### src/rtl/decode_pkg.sv
// decode_pkg: opcode constants, ALUOp/ImmSrc/ResultSrc encodings and the control word shared by the decode stage
package decode_pkg;

    localparam int CTRL_W = 14;

    localparam logic [6:0] OP_LOAD   = 7'b0000011;
    localparam logic [6:0] OP_STORE  = 7'b0100011;
    localparam logic [6:0] OP_REG    = 7'b0110011;
    localparam logic [6:0] OP_IMM    = 7'b0010011;
    localparam logic [6:0] OP_BRANCH = 7'b1100011;
    localparam logic [6:0] OP_JAL    = 7'b1101111;
    localparam logic [6:0] OP_LUI    = 7'b0110111;
    localparam logic [6:0] OP_AUIPC  = 7'b0010111;
    localparam logic [6:0] OP_JALR   = 7'b1100111;

    localparam logic [6:0] F7_BASE   = 7'b0000000;
    localparam logic [6:0] F7_ALT    = 7'b0100000;
    localparam logic [6:0] F7_MULDIV = 7'b0000001;

    localparam logic [2:0] ALU_ADD    = 3'b000;
    localparam logic [2:0] ALU_BEQ    = 3'b001;
    localparam logic [2:0] ALU_RTYPE  = 3'b010;
    localparam logic [2:0] ALU_SHIFT  = 3'b011;
    localparam logic [2:0] ALU_BLT    = 3'b100;
    localparam logic [2:0] ALU_BLTU   = 3'b101;
    localparam logic [2:0] ALU_MULDIV = 3'b110;

    localparam logic [2:0] IMM_I  = 3'b000;
    localparam logic [2:0] IMM_S  = 3'b001;
    localparam logic [2:0] IMM_B  = 3'b010;
    localparam logic [2:0] IMM_J  = 3'b011;
    localparam logic [2:0] IMM_U  = 3'b100;
    localparam logic [2:0] IMM_SH = 3'b101;

    localparam logic [1:0] RES_ALU   = 2'b00;
    localparam logic [1:0] RES_MEM   = 2'b01;
    localparam logic [1:0] RES_PC4   = 2'b10;
    localparam logic [1:0] RES_UPPER = 2'b11;

    typedef struct packed {
        logic       reg_write;
        logic [2:0] imm_src;
        logic       alu_src;
        logic       mem_write;
        logic [1:0] result_src;
        logic       branch;
        logic [2:0] alu_op;
        logic       jump;
        logic       jalr;
    } ctrl_t;

    function automatic ctrl_t mk_ctrl(
        input logic       reg_write,
        input logic [2:0] imm_src,
        input logic       alu_src,
        input logic       mem_write,
        input logic [1:0] result_src,
        input logic       branch,
        input logic [2:0] alu_op,
        input logic       jump,
        input logic       jalr
    );
        return '{reg_write, imm_src, alu_src, mem_write, result_src, branch, alu_op, jump, jalr};
    endfunction

endpackage

### src/rtl/ctrl_decode.sv
// ctrl_decode: combinational RV32I(+M) instruction to control-word decoder with illegal detection
module ctrl_decode
    import decode_pkg::*;
#(
    parameter int M_EXT = 1
) (
    input  logic [31:0] instr_i,
    output ctrl_t       ctrl_o,
    output logic        illegal_o
);

    logic [6:0] op;
    logic [2:0] funct3;
    logic [6:0] funct7;
    logic       shift;
    ctrl_t      raw;
    logic       ill;

    assign op     = instr_i[6:0];
    assign funct3 = instr_i[14:12];
    assign funct7 = instr_i[31:25];
    assign shift  = funct3[1:0] == 2'b01;

    // Raw control word per opcode; undefined encodings only raise ill
    always_comb begin
        raw = '0;
        ill = 1'b0;
        case (op)
            OP_LOAD:   raw = mk_ctrl(1'b1, IMM_I, 1'b1, 1'b0, RES_MEM, 1'b0, ALU_ADD, 1'b0, 1'b0);
            OP_STORE:  raw = mk_ctrl(1'b0, IMM_S, 1'b1, 1'b1, RES_ALU, 1'b0, ALU_ADD, 1'b0, 1'b0);
            OP_REG: begin
                if (M_EXT != 0 && funct7 == F7_MULDIV)
                    raw = mk_ctrl(1'b1, IMM_I, 1'b0, 1'b0, RES_ALU, 1'b0, ALU_MULDIV, 1'b0, 1'b0);
                else if (funct7 == F7_BASE || funct7 == F7_ALT)
                    raw = mk_ctrl(1'b1, IMM_I, 1'b0, 1'b0, RES_ALU, 1'b0, shift ? ALU_SHIFT : ALU_RTYPE, 1'b0, 1'b0);
                else
                    ill = 1'b1;
            end
            OP_IMM:    raw = mk_ctrl(1'b1, shift ? IMM_SH : IMM_I, 1'b1, 1'b0, RES_ALU, 1'b0,
                                     shift ? ALU_SHIFT : ALU_RTYPE, 1'b0, 1'b0);
            OP_BRANCH: begin
                ill = funct3[2:1] == 2'b01;
                raw = mk_ctrl(1'b0, IMM_B, 1'b0, 1'b0, RES_ALU, 1'b1,
                              funct3[2] ? (funct3[1] ? ALU_BLTU : ALU_BLT) : ALU_BEQ, 1'b0, 1'b0);
            end
            OP_JAL:    raw = mk_ctrl(1'b1, IMM_J, 1'b0, 1'b0, RES_PC4, 1'b0, ALU_ADD, 1'b1, 1'b0);
            OP_LUI,
            OP_AUIPC:  raw = mk_ctrl(1'b1, IMM_U, 1'b0, 1'b0, RES_UPPER, 1'b0, ALU_ADD, 1'b0, 1'b0);
            OP_JALR:   raw = mk_ctrl(1'b1, IMM_I, 1'b1, 1'b0, RES_PC4, 1'b0, ALU_ADD, 1'b0, 1'b1);
            default:   ill = 1'b1;
        endcase
    end

    assign illegal_o = ill;
    assign ctrl_o    = ill ? '0 : raw;

endmodule

### src/rtl/decode_ctrl_stage.sv
// decode_ctrl_stage: registered decode stage with valid/ready handshake, optional 2-entry skid buffer and flush
module decode_ctrl_stage
    import decode_pkg::*;
#(
    parameter int PC_W  = 32,
    parameter int M_EXT = 1,
    parameter int SKID  = 1
) (
    input  logic            clk,
    input  logic            reset_n,
    input  logic            in_valid,
    output logic            in_ready,
    input  logic [31:0]     in_instr,
    input  logic [PC_W-1:0] in_pc,
    input  logic            flush,
    output logic            out_valid,
    input  logic            out_ready,
    output logic [31:0]     out_instr,
    output logic [PC_W-1:0] out_pc,
    output logic            RegWrite,
    output logic [2:0]      ImmSrc,
    output logic            ALUSrc,
    output logic            MemWrite,
    output logic [1:0]      ResultSrc,
    output logic            Branch,
    output logic [2:0]      ALUOp,
    output logic            Jump,
    output logic            Jalr,
    output logic            Illegal
);

    ctrl_t           dec_ctrl;
    logic            dec_ill;
    logic            in_fire;
    logic            out_free;
    logic            out_valid_q, out_valid_d;
    logic [31:0]     out_instr_q, out_instr_d;
    logic [PC_W-1:0] out_pc_q, out_pc_d;
    ctrl_t           out_ctrl_q, out_ctrl_d;
    logic            out_ill_q, out_ill_d;
    logic            skid_valid_q, skid_valid_d;
    logic [31:0]     skid_instr_q, skid_instr_d;
    logic [PC_W-1:0] skid_pc_q, skid_pc_d;
    ctrl_t           skid_ctrl_q, skid_ctrl_d;
    logic            skid_ill_q, skid_ill_d;
    logic            in_ready_q, in_ready_d;

    ctrl_decode #(.M_EXT(M_EXT)) u_ctrl_decode (
        .instr_i   (in_instr),
        .ctrl_o    (dec_ctrl),
        .illegal_o (dec_ill)
    );

    // in_ready_q doubles as "out of reset"; without a skid it gates the combinational ready
    assign out_free = !out_valid_q || out_ready;
    assign in_ready = (SKID != 0) ? in_ready_q : in_ready_q && out_free;
    assign in_fire  = in_valid && in_ready;

    // Flush wins; otherwise the skid drains into a free output, else a new entry fills the output or the skid
    always_comb begin
        out_valid_d  = out_valid_q;
        out_instr_d  = out_instr_q;
        out_pc_d     = out_pc_q;
        out_ctrl_d   = out_ctrl_q;
        out_ill_d    = out_ill_q;
        skid_valid_d = skid_valid_q;
        skid_instr_d = skid_instr_q;
        skid_pc_d    = skid_pc_q;
        skid_ctrl_d  = skid_ctrl_q;
        skid_ill_d   = skid_ill_q;
        if (flush) begin
            out_valid_d  = 1'b0;
            skid_valid_d = 1'b0;
        end else if (out_free && skid_valid_q) begin
            out_valid_d  = 1'b1;
            out_instr_d  = skid_instr_q;
            out_pc_d     = skid_pc_q;
            out_ctrl_d   = skid_ctrl_q;
            out_ill_d    = skid_ill_q;
            skid_valid_d = 1'b0;
        end else if (out_free) begin
            out_valid_d = in_fire;
            out_instr_d = in_fire ? in_instr : out_instr_q;
            out_pc_d    = in_fire ? in_pc : out_pc_q;
            out_ctrl_d  = in_fire ? dec_ctrl : out_ctrl_q;
            out_ill_d   = in_fire ? dec_ill : out_ill_q;
        end else if (in_fire) begin
            skid_valid_d = 1'b1;
            skid_instr_d = in_instr;
            skid_pc_d    = in_pc;
            skid_ctrl_d  = dec_ctrl;
            skid_ill_d   = dec_ill;
        end
        in_ready_d = (SKID != 0) ? !skid_valid_d : 1'b1;
    end

    // State registers, cleared to zero by the synchronous active-low reset
    always_ff @(posedge clk) begin
        if (!reset_n) begin
            out_valid_q  <= 1'b0;
            out_instr_q  <= '0;
            out_pc_q     <= '0;
            out_ctrl_q   <= '0;
            out_ill_q    <= 1'b0;
            skid_valid_q <= 1'b0;
            skid_instr_q <= '0;
            skid_pc_q    <= '0;
            skid_ctrl_q  <= '0;
            skid_ill_q   <= 1'b0;
            in_ready_q   <= 1'b0;
        end else begin
            out_valid_q  <= out_valid_d;
            out_instr_q  <= out_instr_d;
            out_pc_q     <= out_pc_d;
            out_ctrl_q   <= out_ctrl_d;
            out_ill_q    <= out_ill_d;
            skid_valid_q <= skid_valid_d;
            skid_instr_q <= skid_instr_d;
            skid_pc_q    <= skid_pc_d;
            skid_ctrl_q  <= skid_ctrl_d;
            skid_ill_q   <= skid_ill_d;
            in_ready_q   <= in_ready_d;
        end
    end

    assign out_valid = out_valid_q;
    assign out_instr = out_instr_q;
    assign out_pc    = out_pc_q;
    assign RegWrite  = out_ctrl_q.reg_write;
    assign ImmSrc    = out_ctrl_q.imm_src;
    assign ALUSrc    = out_ctrl_q.alu_src;
    assign MemWrite  = out_ctrl_q.mem_write;
    assign ResultSrc = out_ctrl_q.result_src;
    assign Branch    = out_ctrl_q.branch;
    assign ALUOp     = out_ctrl_q.alu_op;
    assign Jump      = out_ctrl_q.jump;
    assign Jalr      = out_ctrl_q.jalr;
    assign Illegal   = out_ill_q;

endmodule

### config.mk
export PLATFORM = ihp-sg13g2
export DESIGN_NAME = decode_ctrl_stage
export DESIGN_NICKNAME = d
export VERILOG_FILES = /design/src/rtl/decode_pkg.sv /design/src/rtl/ctrl_decode.sv /design/src/rtl/decode_ctrl_stage.sv
export SDC_FILE = /design/constraint.sdc
export NUM_CORES = 1
export LEC_CHECK = 0
export BUFFER_PORTS_ARGS = -buffer_cell sg13g2_buf_4
export CORE_MARGIN = 25
export CORE_UTILIZATION = 37
export CTS_CLUSTER_DIAMETER = 120
export DETAILED_ROUTE_END_ITERATION = 8
export HOLD_SLACK_MARGIN = 0.06
export PLACE_DENSITY = 0.52
export SLEW_MARGIN = 20
export SYNTH_ARGS = -nofsm -noshare
export SYNTH_HDL_FRONTEND = slang
export SYNTH_HIERARCHICAL = 1
export SYNTH_SLANG_ARGS = --single-unit
### constraint.sdc
create_clock -name clk -period 2.4 [get_ports clk]
set_input_delay 0.12 -clock clk [delete_from_list [all_inputs] [get_ports clk]]
set_output_delay 0.12 -clock clk [all_outputs]
set_load 0.005 [all_outputs]
==> metrics.txt, run 1 <==
hold-fix buffers at CTS=65; sequential area share after synthesis=47.9%; Tap Cells=0; Max H-tree Level=5; nets=1379; Final Cycle Share=69.6%; Tmin final=1670 ps; max_slew headroom=81.3%; antenna violations before repair=0; Max Clock Skew=8.41 ps; final core utilization=51.2%; Ys Warns=4; pins over their fanout limit=1; family with the most delay on the worst path=buffers and inverters; CTS tree=built; Cell variety after synth=33; Finish-stage setup viols=0; Die H=261 um; Worst Hold Launch=reset_n; Routability Congestion=0.516; WL final=32100 um; Critical R2R Launch=skid_valid_q; Port Buffers=149; GRT Total Usage=6.36%; Reg clk slew, reported paths=30 ps; Max-Cap Viols=0; total power=7.05 mW; Area Overhead vs Synth=35.9%; logic depth of the worst path, buffers included=7; Pwr Density=315 nW/um^2; DRT Pass-1 Iters=4; Die W=261 um; Setup crit start kind=register; Final Hold Viols=0; Cells on Worst Hold Path=4; root buffer cell=buf_8; Post-DP HPWL=25000 um; reg-to-reg slack, setup=730 ps; Slew @ Worst Pin=469 ps; Die ar.=68100 um^2; Initial Util=37.7%; setup TNS=0 ps; Gate Count Post-Synth=849; DR WL/cell=24.5 um; CTS buffer count=49; peak supply drop=0.00771 V; vias in the first global route=7343; status=finished, violations left; I/O pin cnt=150; Final ANT Viol Nets=0; core area=43700 um^2; RSZ-0062 raised after global routing=no; clock buffer depth=3; cell count of the worst reg-to-reg path=7; critical path class=reg2reg; Avg Cell Area, Syn=19.4 um^2; row cnt=55; Skew-Pair Late Insertion Delay=370 ps; Worst Hold Class=in2reg; Hold EP=skid_instr_q[10]; # clock sinks=161; WHS=189 ps; DRC errors left=0; via count=6511; Crit. End Element=register; CP max stage delay=280 ps; #FFs+latches synth=161; worst path bufs/invs=4; CP arrival=1920 ps; Mapped Area=16500 um^2; largest net degree at the start of global routing=17; ratio of cells with drive above 1 in the final layout=16.0%; placed instance area=19800 um^2; critical-path cell list=buf_2 > buf_1 > buf_1 > buf_1 > mux2_1 > and2_1 > mux2_1; total grt overflow=0; biggest fanout along the worst timing path=8; first-pass GRT wire length=50000 um; diodes inserted=0; post-CTS setup buffers=0; Finished Cell Area=22400 um^2; failing checks=fanout limit; Lkg Pwr=1500 nW; most used cell, CP=buf_1; post_cts resized=0; Critical-path top delay cell=dfrbpq_1; Max Clock Freq=599 MHz; vias per cell=4.97; worst path required time=2650 ps; drt first-iter violations=241; max-slew violation count=0; worst r2r dst=out_instr[25]
==> worst max-delay path by stage <==
stage	to	slack, ps	startpoint
after floorplan	Illegal	1330	in_instr[6]
after global placement	out_instr[28]	740	skid_valid_q
after detailed placement	skid_ctrl_q[2]	690	out_ready
after CTS	out_instr[31]	710	skid_valid_q
after global routing	out_instr[25]	550	skid_valid_q
final	out_instr[25]	730	skid_valid_q
==> layout by cell type, fill, tap and decap left out <==
master         count
buf_1             94
dlygate4sd3_1     66
and2_1           319
a21o_1             1
nand2_1            3
nand4_1            1
or2_1              2
tiehi            161
nand3_1            3
a21oi_2            1
a221oi_1           1
buf_8             34
nand2b_1           5
dfrbpq_1         161
or3_1              1
inv_1              7
nor2_1             5
nor3_2             1
nor2b_1            4
buf_2              5
a21oi_1            6
nor2b_2            1
buf_4            150
and4_1             1
a22oi_1            1
nor2_2             1
buf_16            16
or4_1              1
o21ai_1            7
mux2_1           237
nor3_1             7
nor4_1             3
nand3b_1           2
nand2b_2           1
==> layer usage <==
layer	up-vias	routed length, um	GRT usage, %
Metal1	3713	-	-
Metal2	2774	17300	15.3
Metal3	22	14600	10.6
Metal4	2	248	0
Metal5	-	1	0
==> worst min-delay path, delay by kind of cell <==
kind	cells	cell delay, ps
multiplexers	1	100
AND/OR/NAND/NOR	1	90
buffers and inverters	2	200
==> state kept, by name (all words and copies together) (netlist names), 2 cells and up <==
register,cells
skid_instr_q,32
ALUOp,3
out_pc,32
skid_ctrl_q,14
ImmSrc,3
skid_pc_q,32
out_instr,32
ResultSrc,2
==> layout make-up <==
class                   instances  area (um^2)
clock inverters                 1         5.44
inverters                       6         32.7
multi-input cells             615         7780
tie cells                     161         1170
flip-flops and latches        161         7890
clock buffers                  49         1500
repair buffers                316         4010
fillers                      2487        21300
==> synthesized netlist by cell type, drive strengths merged <==
master  instances  area (um^2)
nand3           3         27.2
and4            1         14.5
dfrbpq        161         7890
nand3b          2         25.4
nor2b           5         49.0
nor4            3         32.7
o21ai           7         63.5
nand2           3         21.8
nor2            6         47.2
inv             6         32.7
or2             2         18.1
a21o            1         12.7
a22oi           1         10.8
nand4           1         10.9
nor3            8         79.8
tiehi           1         7.26
nand2b          6         59.9
mux2          237         4300
and2          319         2890
or3             1         12.7
a21oi           7         68.9
buf            66          760
a221oi          1         14.5
or4             1         14.5
==> kinds of logic (layout without fill, tap and decap cells) <==
logic type	after synthesis	count (layout)	synth area share, %
and+or+nand+nor	361	361	20.1
muxes	237	237	26.1
DFF	161	161	47.9
buffers and inverters	72	372	4.82
AOI/OAI and AO/OA	17	17	1.04
other	1	161	0.0441
==> through the flow <==
stage | worst slack [ps] | instances
2_1_floorplan | 1330 | 1009
3_3_place_gp | 742 | 1191
3_5_place_dp | 690 | 1193
4_1_cts | 707 | 1308
5_1_grt | 554 | 1309
6_report | 730 | 1309
==> power by group <==
| group | internal (mW) | switching, mW |
|---|---|---|
| clock | 1.98 | 0.909 |
| sequential | 3.69 | 0.0148 |
| combinational | 0.276 | 0.188 |
| total | 5.94 | 1.11 |
No activity file was read; power rests on OpenSTA's default activity.
==> inputs of run 2 (changes only) <==
--- a/config.mk
+++ b/config.mk
@@ -5,6 +5,7 @@
 export SDC_FILE = /design/constraint.sdc
 export NUM_CORES = 1
 export LEC_CHECK = 0
+export ABC_AREA = 1
 export BUFFER_PORTS_ARGS = -buffer_cell sg13g2_buf_4
 export CORE_MARGIN = 25
 export CORE_UTILIZATION = 37
==> constraint.sdc (replaced) <==
create_clock -name clk -period 1.63 [get_ports clk]
set_input_delay 0.0815 -clock clk [delete_from_list [all_inputs] [get_ports clk]]
set_output_delay 0.0815 -clock clk [all_outputs]
set_load 0.005 [all_outputs]
==> metrics.txt, run 2 <==
Slew @ Worst Pin=223 ps (-246 ps); max layer used=Metal5; Main synth FF type=dfrbpq_1; via count=8280 (+27%); ratio of cells with drive above 1 in the final layout=16.1% (about the same); GRT Total Usage=6.94% (+0.58 points); row cnt=56 (+1.8%); setup TNS=0 ps (unchanged); Critical R2R Launch=out_valid; Cell variety after synth=27 (-18%); Reg clk slew, reported paths=30 ps (about the same); Pwr Density=460 nW/um^2 (+46%); Avg Cell Area, Syn=13.5 um^2 (-30%); Initial Util=37.8% (+0.14 points); I/O pin cnt=150 (unchanged); CP arrival=1580 ps (-340 ps); Port Buffers=149 (unchanged); commonest non-fill, non-tap cell in the layout=nand2_1; Worst Hold Launch=out_ready; root buffer cell=buf_8; most frequent cells in the layout=nand2_1, nor2_1, dfrbpq_1, tiehi, buf_4; sequential area share after synthesis=45.8% (-2.1 points); Max Clock Skew=17.3 ps (+8.92 ps); status=finished, violations left; Post-DP HPWL=28900 um (+15%); synth top area cells=dfrbpq_1, nand2_1, nor2_1; pins over their fanout limit=1 (unchanged); Finish-stage setup viols=0 (unchanged); core area=45500 um^2 (+4.1%); DR WL/cell=20.8 um (-15%); peak supply drop=0.00935 V (+21%); RSZ-0062 raised after global routing=no; #FFs+latches synth=161 (unchanged); Mapped Area=17200 um^2 (+4.5%); count leader, synth=nand2_1; first-pass GRT wire length=57200 um (+14%); cell taking the most area after synthesis=dfrbpq_1; # clock sinks=161 (unchanged); vias in the first global route=8841 (+20%); Die W=266 um (+1.8%); antenna violations before repair=0 (unchanged); Tap Cells=0 (unchanged); Die ar.=70600 um^2 (+3.7%); Max-Cap Viols=0 (unchanged); biggest fanout along the worst timing path=8 (unchanged); post-synth top area share=45.8% (-2.1 points); Gate Count Post-Synth=1275 (+50%); Max Clock Freq=761 MHz (+27%); worst path required time=1890 ps (-760 ps); Final Cycle Share=80.6% (+11 points); Area Overhead vs Synth=33.6%; failing checks=fanout limit; hold-fix buffers at CTS=69 (+6.2%); Routability Congestion=0.509 (-1.2%); CTS tree=built; Crit. End Element=register; routed wl Metal4=283 um (+14%); Metal2 wire length=19300 um (+12%); Final ANT Viol Nets=0 (unchanged); dpl ws=322 ps (-368 ps); total grt overflow=0 (unchanged); Worst Hold Class=in2reg; post-CTS setup buffers=0 (unchanged); critical path class=reg2reg; Ys Warns=4 (unchanged); max_slew headroom=91.1% (+9.8 points); DRT Pass-1 Iters=4 (unchanged); WL final=36400 um (+13%); Setup crit start kind=register; diodes inserted=0 (unchanged); Skew-Pair Late Insertion Delay=380 ps (about the same); nets=1820 (+32%); vias per cell=4.73 (-4.9%); clock buffer depth=3 (unchanged); CTS buffer count=49 (unchanged); Final Worst Setup Slack=316 ps (-414 ps); largest net degree at the start of global routing=17 (unchanged); Max H-tree Level=5 (unchanged); DRC errors left=0 (unchanged); drt first-iter violations=264 (+9.5%); post_cts resized=0 (unchanged); CP Launch Point=out_valid; Final Hold Viols=0 (unchanged); Tmin final=1310 ps (-356 ps); routed wl Metal3=16800 um (+15%); Lkg Pwr=1530 nW (+2.0%); Commonest cells post-synth=nand2_1, nor2_1, dfrbpq_1; max-slew violation count=0 (unchanged); Die H=266 um (+1.8%)
run 2: critical path: stages (launching register included):
cell and delay (ps):
dfrbpq_1 200, nand2_2 160, nor3_2 150, buf_8 120, buf_4 120, nand2b_2 40
nand2_1 30, dlygate4sd3_1 360, nor2_1 30
run 2: where the power goes:
| group | internal (mW) | switching [mW] |
|---|---|---|
| Combinational | 0.451 | 0.346 |
| Sequential | 5.49 | 0.0407 |
| Clock | 2.91 | 1.35 |
run 2: cell type report:
type                    instances  area [um^2]
fillers                      2804        22500
flip-flops and latches        161         7890
multi-input cells             936         7580
repair buffers                347         4330
clock buffers                  49         1500
tie cells                     161         1170
inverters                      95          532
clock inverters                 1         5.44
run 2: layer usage:
layer	vias up	GRT usage, %
Metal1	4733	-
Metal2	3497	16.4
Metal3	48	11.8
Metal4	2	0
Metal5	-	0
run 2: final timing paths:
kind | end | slack (ps) | depth (start not counted)
setup / recovery | skid_instr_q[11] | 320 | 8
hold / removal | skid_valid_q | 180 | 5
setup reg to reg | skid_instr_q[11] | 320 | 8
hold reg to reg | skid_instr_q[7] | 310 | 2
run 2: through the flow:
stage	instances	area [um^2]	total power, mW	hold slack, ps	utilization [%]
2_1_floorplan	1435	18400	5.95	228	-
3_3_place_gp	1631	20400	6.27	250	44.7
4_1_cts	1750	23000	10.7	157	50.5
6_report	1750	23000	10.6	177	50.5
5_1_grt	1750	23000	11.0	203	50.5
3_5_place_dp	1631	20400	6.28	248	44.7
run 2: kinds of logic after synthesis:
| group | Yosys count | share of synthesized area (%) |
|---|---|---|
| AO/OA/AOI/OAI | 4 | 0.232 |
| buffers and inverters | 177 | 10.1 |
| flip-flops | 161 | 45.8 |
| other | 1 | 0.0422 |
| AND/OR/NAND/NOR | 932 | 43.8 |
